==> src/rtl/io_ready_pkg.sv <==
// rtl/io_ready_pkg.sv - FSM state encoding and default widths shared by io_ready_ctrl
package io_ready_pkg;

    localparam int SLOT_W_DEF = 3;
    localparam int TO_W_DEF   = 8;

    typedef enum logic [2:0] {
        ST_IDLE   = 3'd0,
        ST_SETTLE = 3'd1,
        ST_WAIT   = 3'd2,
        ST_ACK    = 3'd3,
        ST_TOUT   = 3'd4
    } state_t;

endpackage

==> src/rtl/sync_2ff.sv <==
// rtl/sync_2ff.sv - two-flop synchronizer with a parameterized reset value
module sync_2ff #(
    parameter int               WIDTH   = 1,
    parameter logic [WIDTH-1:0] RST_VAL = '0
) (
    input  logic             clk,
    input  logic             rst_n,
    input  logic [WIDTH-1:0] d,
    output logic [WIDTH-1:0] q
);

    logic [WIDTH-1:0] meta;

    always_ff @(posedge clk) begin
        if (!rst_n) begin
            meta <= RST_VAL;
            q    <= RST_VAL;
        end else begin
            meta <= d;
            q    <= meta;
        end
    end

endmodule

==> src/rtl/io_ready_ctrl.sv <==
// rtl/io_ready_ctrl.sv - Dock I/O wait-state controller; watchdog/TOUT built only with IO_READY_TIMEOUT_EN
module io_ready_ctrl
    import io_ready_pkg::*;
#(
    parameter int NUM_SLOTS   = 5,
    parameter int SLOT_W      = SLOT_W_DEF,
    parameter int MIN_WAIT    = 1,
    parameter int TIMEOUT_CYC = 200,
    parameter int TO_W        = TO_W_DEF
) (
    input  logic                 clk,
    input  logic                 rst_n,
    input  logic                 iorq_n,
    input  logic                 r_w_,
    input  logic                 win_valid,
    input  logic [SLOT_W-1:0]    sel_slot,
    input  logic [NUM_SLOTS-1:0] dev_ready_n,
    input  logic                 err_clr,
    output logic                 ready_n,
    output logic                 cyc_active,
    output logic                 ff_force,
    output logic                 timeout_err,
    output logic [SLOT_W-1:0]    timeout_slot
);

    localparam logic [3:0] WLAST = (MIN_WAIT == 0) ? 4'd0 : 4'(MIN_WAIT - 1);

    logic                 iorq_s;
    logic [NUM_SLOTS-1:0] rdy_s;
    state_t               state, state_nx;
    logic [3:0]           wcnt;
    logic [SLOT_W-1:0]    slot_q;
    logic [1:0]           flush;
    logic                 armed;
    logic                 start, mapped, slot_rdy, wcnt_last, tterm;

    sync_2ff #(.WIDTH(1), .RST_VAL(1'b1)) u_iorq_sync (
        .clk   (clk),
        .rst_n (rst_n),
        .d     (iorq_n),
        .q     (iorq_s)
    );

    sync_2ff #(.WIDTH(NUM_SLOTS), .RST_VAL({NUM_SLOTS{1'b1}})) u_rdy_sync (
        .clk   (clk),
        .rst_n (rst_n),
        .d     (dev_ready_n),
        .q     (rdy_s)
    );

    // A cycle may only start once /IORQ has been seen high through a flushed synchronizer,
    // so a reset in the middle of a cycle never re-enters that same cycle.
    assign start     = (state == ST_IDLE) && armed && !iorq_s;
    assign mapped    = win_valid && (32'(sel_slot) < NUM_SLOTS);
    assign slot_rdy  = rdy_s[slot_q];
    assign wcnt_last = (wcnt == WLAST);

    always_comb begin
        state_nx = state;
        case (state)
            ST_IDLE: begin
                if (start) state_nx = mapped ? ST_SETTLE : ST_ACK;
            end
            ST_SETTLE: begin
                if (iorq_s)                  state_nx = ST_IDLE;
                else if (tterm && !slot_rdy) state_nx = ST_TOUT;
                else if (wcnt_last)          state_nx = ST_WAIT;
            end
            ST_WAIT: begin
                if (iorq_s)        state_nx = ST_IDLE;
                else if (slot_rdy) state_nx = ST_ACK;
                else if (tterm)    state_nx = ST_TOUT;
            end
            ST_ACK, ST_TOUT: begin
                if (iorq_s) state_nx = ST_IDLE;
            end
            default: state_nx = ST_IDLE;
        endcase
    end

    always_ff @(posedge clk) begin
        if (!rst_n) begin
            state      <= ST_IDLE;
            wcnt       <= '0;
            slot_q     <= '0;
            flush      <= '0;
            armed      <= 1'b0;
            ready_n    <= 1'b1;
            cyc_active <= 1'b0;
        end else begin
            state      <= state_nx;
            wcnt       <= (state == ST_SETTLE) ? wcnt + 4'd1 : 4'd0;
            flush      <= {flush[0], 1'b1};
            if (flush[1] && iorq_s) armed <= 1'b1;
            if (start) slot_q <= sel_slot;
            ready_n    <= !(state_nx == ST_SETTLE || state_nx == ST_WAIT);
            cyc_active <= (state_nx != ST_IDLE);
        end
    end

`ifdef IO_READY_TIMEOUT_EN
    logic [TO_W-1:0] tcnt;
    logic            rd_q;

    assign tterm = (tcnt == TO_W'(TIMEOUT_CYC - 1));

    always_ff @(posedge clk) begin
        if (!rst_n) begin
            tcnt         <= '0;
            rd_q         <= 1'b0;
            ff_force     <= 1'b0;
            timeout_err  <= 1'b0;
            timeout_slot <= '0;
        end else begin
            tcnt     <= (state == ST_SETTLE || state == ST_WAIT) ? tcnt + 1'b1 : '0;
            if (start) rd_q <= r_w_;
            ff_force <= (state_nx == ST_TOUT) && rd_q;
            // A timeout being raised takes priority over a clear in the same cycle.
            if (state_nx == ST_TOUT && state != ST_TOUT) begin
                timeout_err  <= 1'b1;
                timeout_slot <= slot_q;
            end else if (err_clr) begin
                timeout_err  <= 1'b0;
            end
        end
    end
`else
    logic unused_cfg;

    assign tterm        = 1'b0;
    assign ff_force     = 1'b0;
    assign timeout_err  = 1'b0;
    assign timeout_slot = '0;
    assign unused_cfg   = ^{err_clr, r_w_, 32'(TIMEOUT_CYC), 32'(TO_W)};
`endif

endmodule

==> config.mk <==
export PLATFORM = asap7
export DESIGN_NAME = io_ready_ctrl
export DESIGN_NICKNAME = d
export VERILOG_FILES = /design/src/rtl/io_ready_pkg.sv /design/src/rtl/sync_2ff.sv /design/src/rtl/io_ready_ctrl.sv
export SDC_FILE = /design/constraint.sdc
export NUM_CORES = 1
export LEC_CHECK = 0
export ABC_AREA = 1
export BUFFER_PORTS_ARGS = -buffer_cell BUFx2_ASAP7_75t_R
export CAP_MARGIN = 20
export CORE_MARGIN = 1
export CORE_UTILIZATION = 45
export CORNER = TC
export DETAILED_ROUTE_END_ITERATION = 7
export PLACE_DENSITY_LB_ADDON = 0.15
export SYNTH_ARGS = -nofsm -noshare
export SYNTH_HDL_FRONTEND = slang
export SYNTH_SLANG_ARGS = --single-unit
==> constraint.sdc <==
# times in ps, capacitances in fF
create_clock -name clk -period 250 [get_ports clk]
set_input_delay 25 -clock clk [delete_from_list [all_inputs] [get_ports clk]]
set_output_delay 25 -clock clk [all_outputs]
set_load 1 [all_outputs]
* Word level (Yosys, flattened, before mapping)
Index checks and enable logic that the tools add are counted.
** Storage, ports and cells
- Register bits :: 27
- Input port bits :: 14
- Memories :: 0
- Bits in writable memories :: 0
- Latch bits :: 0
- Word-level logic and storage cells :: 44
- Output and inout bits :: 7
- Memory bits (read-only) :: 0
** Cells by class
- Muxes and demuxes :: 11
- Order comparisons :: 2
- Equal/unequal tests :: 6
- Shift operators :: 0
- Reduce and logical (&&, ||, !) cells :: 12
- Bitwise logic cells :: 0
- Div/mod/pow operators :: 0
- Multiply operators :: 0
- Add/subtract/negate cells :: 1
** Operators by type and width (number)
- $mux W3 :: 6
- $pmux W3 S4 :: 1
- $eq A3 B2 Y1 const B :: 3
- $eq A3 B1 Y1 const B :: 2
- $add A4 B1 Y4 const B :: 1
- $logic_and A1 B1 Y1 :: 4
- $logic_not A4 Y1 :: 1
- $lt A3 B4 Y1 const B :: 1
- $bmux W1 S3 :: 1
- $eq A3 B3 Y1 const B :: 1
- $logic_not A3 Y1 :: 1
- $lt A3 B3 Y1 const B :: 1
- $reduce_bool A3 Y1 :: 1
- $logic_not A1 Y1 :: 2
- $mux W1 :: 2
- $mux W2 :: 1
- $reduce_and A2 Y1 :: 1
- $reduce_or A2 Y1 :: 1
- $logic_or A1 B1 Y1 :: 1

* Longest topological paths before layout
- Depth after elaboration :: 8
- Depth in mapped cells :: 8
- Gate-level depth less buffers :: 8

* Hierarchy
From an unflattened synthesis, not the netlist that was laid out.
** Unflattened totals
- Cells, all modules :: 134
- Area total of the unflattened synthesis :: 17.933 um^2
** By module, submodules not included
- io_ready_ctrl :: cells each 97, instances 1, sequential area each 4.374 um^2, area each 11.883 um^2
- sync_2ff at u_rdy_sync :: cells each 31, instances 1, sequential area each 2.916 um^2, area each 5.074 um^2
- sync_2ff at u_iorq_sync :: cells each 6, instances 1, sequential area each 0.583 um^2, area each 0.977 um^2

* Worst setup path before layout
Ideal clock, no wire load.
- Kind :: register -> register
- Start :: register u_iorq_sync.q
- End :: register ready_n
- Path buffers :: 0
- Data required time :: 229.3 ps
- Path slack :: 42.4 ps
- Library setup time :: 20.7 ps
- Data arrival time :: 186.9 ps
- Clock period less this slack :: 207.6 ps
- Cell stages (with the launch flop) :: 9
- Cells stage by stage :: DFFHQNx1 AND2x4 INVx2 NOR2x2 AOI21x1 OAI21x1 NAND2x2 INVx2 OAI21x1
** On the way
- Word-level cells in the longest chain between the ends :: 7
- Elaborated cells between the ends (all ways) :: 11
- Those cells by class :: eq/ne: 2; mux: 5; reduce/logical: 4
** RTL lines
- start, declared :: RTL line sync_2ff.sv:9 : output logic [WIDTH-1:0] q
- start signal, assigned :: RTL line sync_2ff.sv:20 : q <= meta;
- $logic_not A1 Y1 :: RTL line io_ready_ctrl.sv:53 : assign start = (state == ST_IDLE) && armed && !iorq_s;
- $logic_and A1 B1 Y1 :: RTL line io_ready_ctrl.sv:53
- $mux W3 :: RTL line io_ready_ctrl.sv:62 : if (start) state_nx = mapped ? ST_SETTLE : ST_ACK;
- $pmux W3 S4 * :: RTL line io_ready_ctrl.sv:60 : case (state)
- $eq A3 B1 Y1 or $eq A3 B2 Y1 (tied branches) :: RTL line io_ready_ctrl.sv:96 : ready_n <= !(state_nx == ST_SETTLE || state_nx == ST_WAIT);
- $logic_or A1 B1 Y1 * :: RTL line io_ready_ctrl.sv:96
- $logic_not A1 Y1 * :: RTL line io_ready_ctrl.sv:96
- end signal, assigned :: RTL line io_ready_ctrl.sv:96
- end, declared :: RTL line io_ready_ctrl.sv:19 : output logic ready_n,
Every way passes the cells marked *; elsewhere a longest branch is shown, timed or not.
A chain may end at the register's enable or synchronous reset.

* Worst setup path after layout
- Start :: register slot_q[0]
- End :: register cyc_active
** On the way
- Word-level cells in the longest chain between the ends :: 6
** RTL lines
- start, declared :: RTL line io_ready_ctrl.sv:32 : logic [SLOT_W-1:0] slot_q;
- start signal, assigned :: RTL line io_ready_ctrl.sv:95 : if (start) slot_q <= sel_slot;
- $bmux W1 S3 :: RTL line io_ready_ctrl.sv:55 : assign slot_rdy = rdy_s[slot_q];
- $mux W1 (implied by the code) :: RTL line io_ready_ctrl.sv:55
- $mux W3 :: RTL line io_ready_ctrl.sv:71 : else if (slot_rdy) state_nx = ST_ACK;
- $mux W3 :: RTL line io_ready_ctrl.sv:70 : if (iorq_s) state_nx = ST_IDLE;
- $pmux W3 S4 :: RTL line io_ready_ctrl.sv:60
- $reduce_bool A3 Y1 :: RTL line io_ready_ctrl.sv:97 : cyc_active <= (state_nx != ST_IDLE);
- end signal, assigned :: RTL line io_ready_ctrl.sv:97
- end, declared :: RTL line io_ready_ctrl.sv:20 : output logic cyc_active,
No other way between the ends. The select of a mux whose other input is x is not followed.

==> metrics.md <==
| Metric | Value |
|---|---|
| CP Class | `register to register` |
| Total GRT Usage | `around 4.8%` |
| PortBufs | `13` |
| Starting density of the core | `~47%` |
| Slew Limit Fails | `0` |
| Die Y | `between 8 and 9 um` |
| Worst-Margin Slew | `approximately 87 ps` |
| Final net count | `~160` |
| Part of the cycle the worst path needs | `90.0%` |
| Count leader, synth | `DFFHQNx1` |
| Status | `completed` |
| Worst hold path depth | `3` |
| CTS resizes | `0` |
| R2R cell count | `7` |
| Power, Total | `a little over 200 uW` |
| FF/Latch Area | `7.87 um2` |
| FFs w/ async S/R, synth | `0%` |
| Routed via count | `between 900 and 1000` |
| Vias in the first global route | `1001` |
| Post-CTS Setup Repair Bufs | `0` |
| Hold Startpoint | `iorq_n` |
| Critical Path Source | `slot_q[0]$_SDFFE_PN0P_` |
| Syn_area_per_cell | `0.134 um2` |
| WP data arrival | `261 ps` |
| First-pass GRT wire length | `approximately 400 um` |
| Synth Warn # | `1` |
| Leak | `about 0.017 uW` |
| Die Wd | `8.07 um` |
| Synthesized flop and latch total | `27` |
| Fmax | `between 4000 and 5000 MHz` |
| Final critical-path required period | `about 230 ps` |
| # clock sinks | `27` |
| Final count of negative-setup-slack endpoints | `0` |
| Drt wl/cell | `roughly 1.2 um` |
| Commonest register cell after synthesis | `DFFHQNx1` |
| CTS root buf | `BUFx2` |
| H-tree Lvls | `1` |
| Synth area leaders | `DFFHQNx1 (48%), OAI21x1 (8.5%), AOI21x1 (5.6%)` |
| Worst-Skew Late Latency | `just over 50 ps` |
| Vias per std cell | `between 4 and 5` |
| Post-synth top cells | `DFFHQNx1 (27), INVx1 (16), OAI21x1 (12)` |
| # DRC | `0` |
| Full die area | `65.1 um2` |
| Area delta synth->final | `17.1%` |
| Max transition margin | `72.7%` |
| Max IR drop VDD | `around 2700 uV` |
| Post-Route WL | `about 230 um` |
| Setup Total Neg Slack | `0 ps` |
| Fillcell total | `178` |
| Max clock buf depth | `2` |
| # Max-Cap Violations | `0` |
| CP Capture Type | `register` |
| Post-detail-place hpwl | `173 um` |
| CP required | `around 290 ps` |
| Setup crit start kind | `register` |
| CP Max Fanout | `8` |
| Synth area leader | `DFFHQNx1` |
| Area of the multi-input gates | `roughly 6.9 um2` |
| Synthesized cell area | `~17 um2` |
| CTS Buf Count | `3` |
| GPL Wtd Cong | `0.473` |
| Clock transition at path regs | `42 ps` |
| Largest net degree at the start of global routing | `17` |
| Antenna diodes | `0` |
| Yosys top cell area share | `approximately 48%` |
| I/O pins | `21` |
| GR Overflow Total | `0` |
| Worst Hold Class | `input port to register` |
| 1st-iter DRT viols | `17` |
| Skew final | `about 4.5 ps` |
| Part of the Yosys area used for sequential elements | `47.5%` |
| Final Hold Vio Count | `0` |
| Post-synthesis cell type count | `23` |
| Share of layout cells above drive strength 1 | `about two fifths` |
| RSZ-0062 raised after global routing | `no` |
| Num rows | `22` |
| Drt first pass iters | `2` |
| TritonCTS clock tree | `done` |
| Syn Inst Count | `124` |
| Reg2reg start | `slot_q[0]$_SDFFE_PN0P_` |
| Final ANT Viol Nets | `0` |
| Hold buffers post-CTS | `9` |
| Core Area | `~36 um2` |
| PD cells | `10500 nW/um2` |
## sequential cells by signal, summed over array words and instances (netlist names)
signal,count
u_rdy_sync.q,5
state,3
flush,2
cyc_active,1
ready_n,1
armed,1
u_rdy_sync.meta,5
u_iorq_sync.meta,1
slot_q,3
wcnt,4
u_iorq_sync.q,1
## per-layer routing
layer | track usage [%] | vias up | share of wire [%] | wire, um
M7 | 0 | - | 0 | 0
M6 | 0 | 0 | 0 | 0
M5 | 2.64 | 0 | 5.8 | 13
M4 | 1.95 | 17 | 5.8 | 13
M3 | 9.71 | 30 | 47 | 106
M2 | 9.23 | 477 | 41 | 93
M1 | - | 419 | - | -
## metrics by stage
| stage | util (%) | hold slack, ps | setup WS [ps] | instance area [um2] | std cells |
|---|---|---|---|---|---|
| after floorplan | - | 14.4 | 42.4 | 16.7 | 128 |
| after global placement | 51.8 | 45.8 | 31.7 | 18.4 | 178 |
| after detailed placement | 51.8 | 46.1 | 28.3 | 18.4 | 178 |
| after CTS | 54.5 | 5.76 | 24.8 | 19.4 | 191 |
| after global routing | 54.5 | 3.13 | 13.6 | 19.4 | 191 |
| final | 54.5 | 6.66 | 25.0 | 19.4 | 191 |
## final cells by class
class / count / share of cell area (%)
timing repair buffer: 22 / 8.27
tap: 44 / 6.62
tie: 5 / 1.13
clock buffer: 4 / 1.50
inverter: 23 / 6.09
multi-input combinational: 66 / 35.8
sequential: 27 / 40.6
## worst max-delay path, cell delays in order (launching register included)
cell and delay (ps):
DFFHQNx1 90, NOR2x1 28, INVx1 14, AOI21x1 14, OAI21x1 13, AOI21x1 20, OAI21x1 14, NAND3x1 17
## path summary, 6_finish.rpt
kind	endpoint	slack, ps
setup / recovery	cyc_active$_SDFF_PN0_	25
hold / removal	u_iorq_sync.meta$_SDFF_PN1_	7
setup reg to reg	cyc_active$_SDFF_PN0_	25
hold reg to reg	u_rdy_sync.q[4]$_SDFF_PN1_	44
## power breakdown
group	total (uW)	internal [uW]	switching (uW)	leakage [uW]
Clock	52.1	16.4	35.7	0.000273
Sequential	132	130	2.34	0.00596
Combinational	19.4	9.76	9.64	0.0109
## placed cells by master (no fill, tap or decap)
master and n:
TIELOx1 5, AO21x1 1, AOI21x1 8, INVx1 16, OAI21x1 12, OA21x2 5, NOR2x2 1, NAND3x1 1
AND4x2 3, INVx5 1, AND2x2 3, BUFx2 26, NAND2x1 10, NOR2x1 7, OR2x2 7, INVx2 5
INVx4 1, AND2x4 2, AND3x4 1, NAND2x2 1, AND3x1 4, DFFHQNx1 27
## cells by family after synthesis
| logic type | after synthesis | share of synthesized area [%] |
|---|---|---|
| other | 1 | 0.264 |
| and+or+nand+nor | 40 | 24.2 |
| buffers and inverters | 30 | 10.3 |
| AOI/OAI and AO/OA | 26 | 17.7 |
| DFF | 27 | 47.5 |
(Power assumes the default switching activity.)
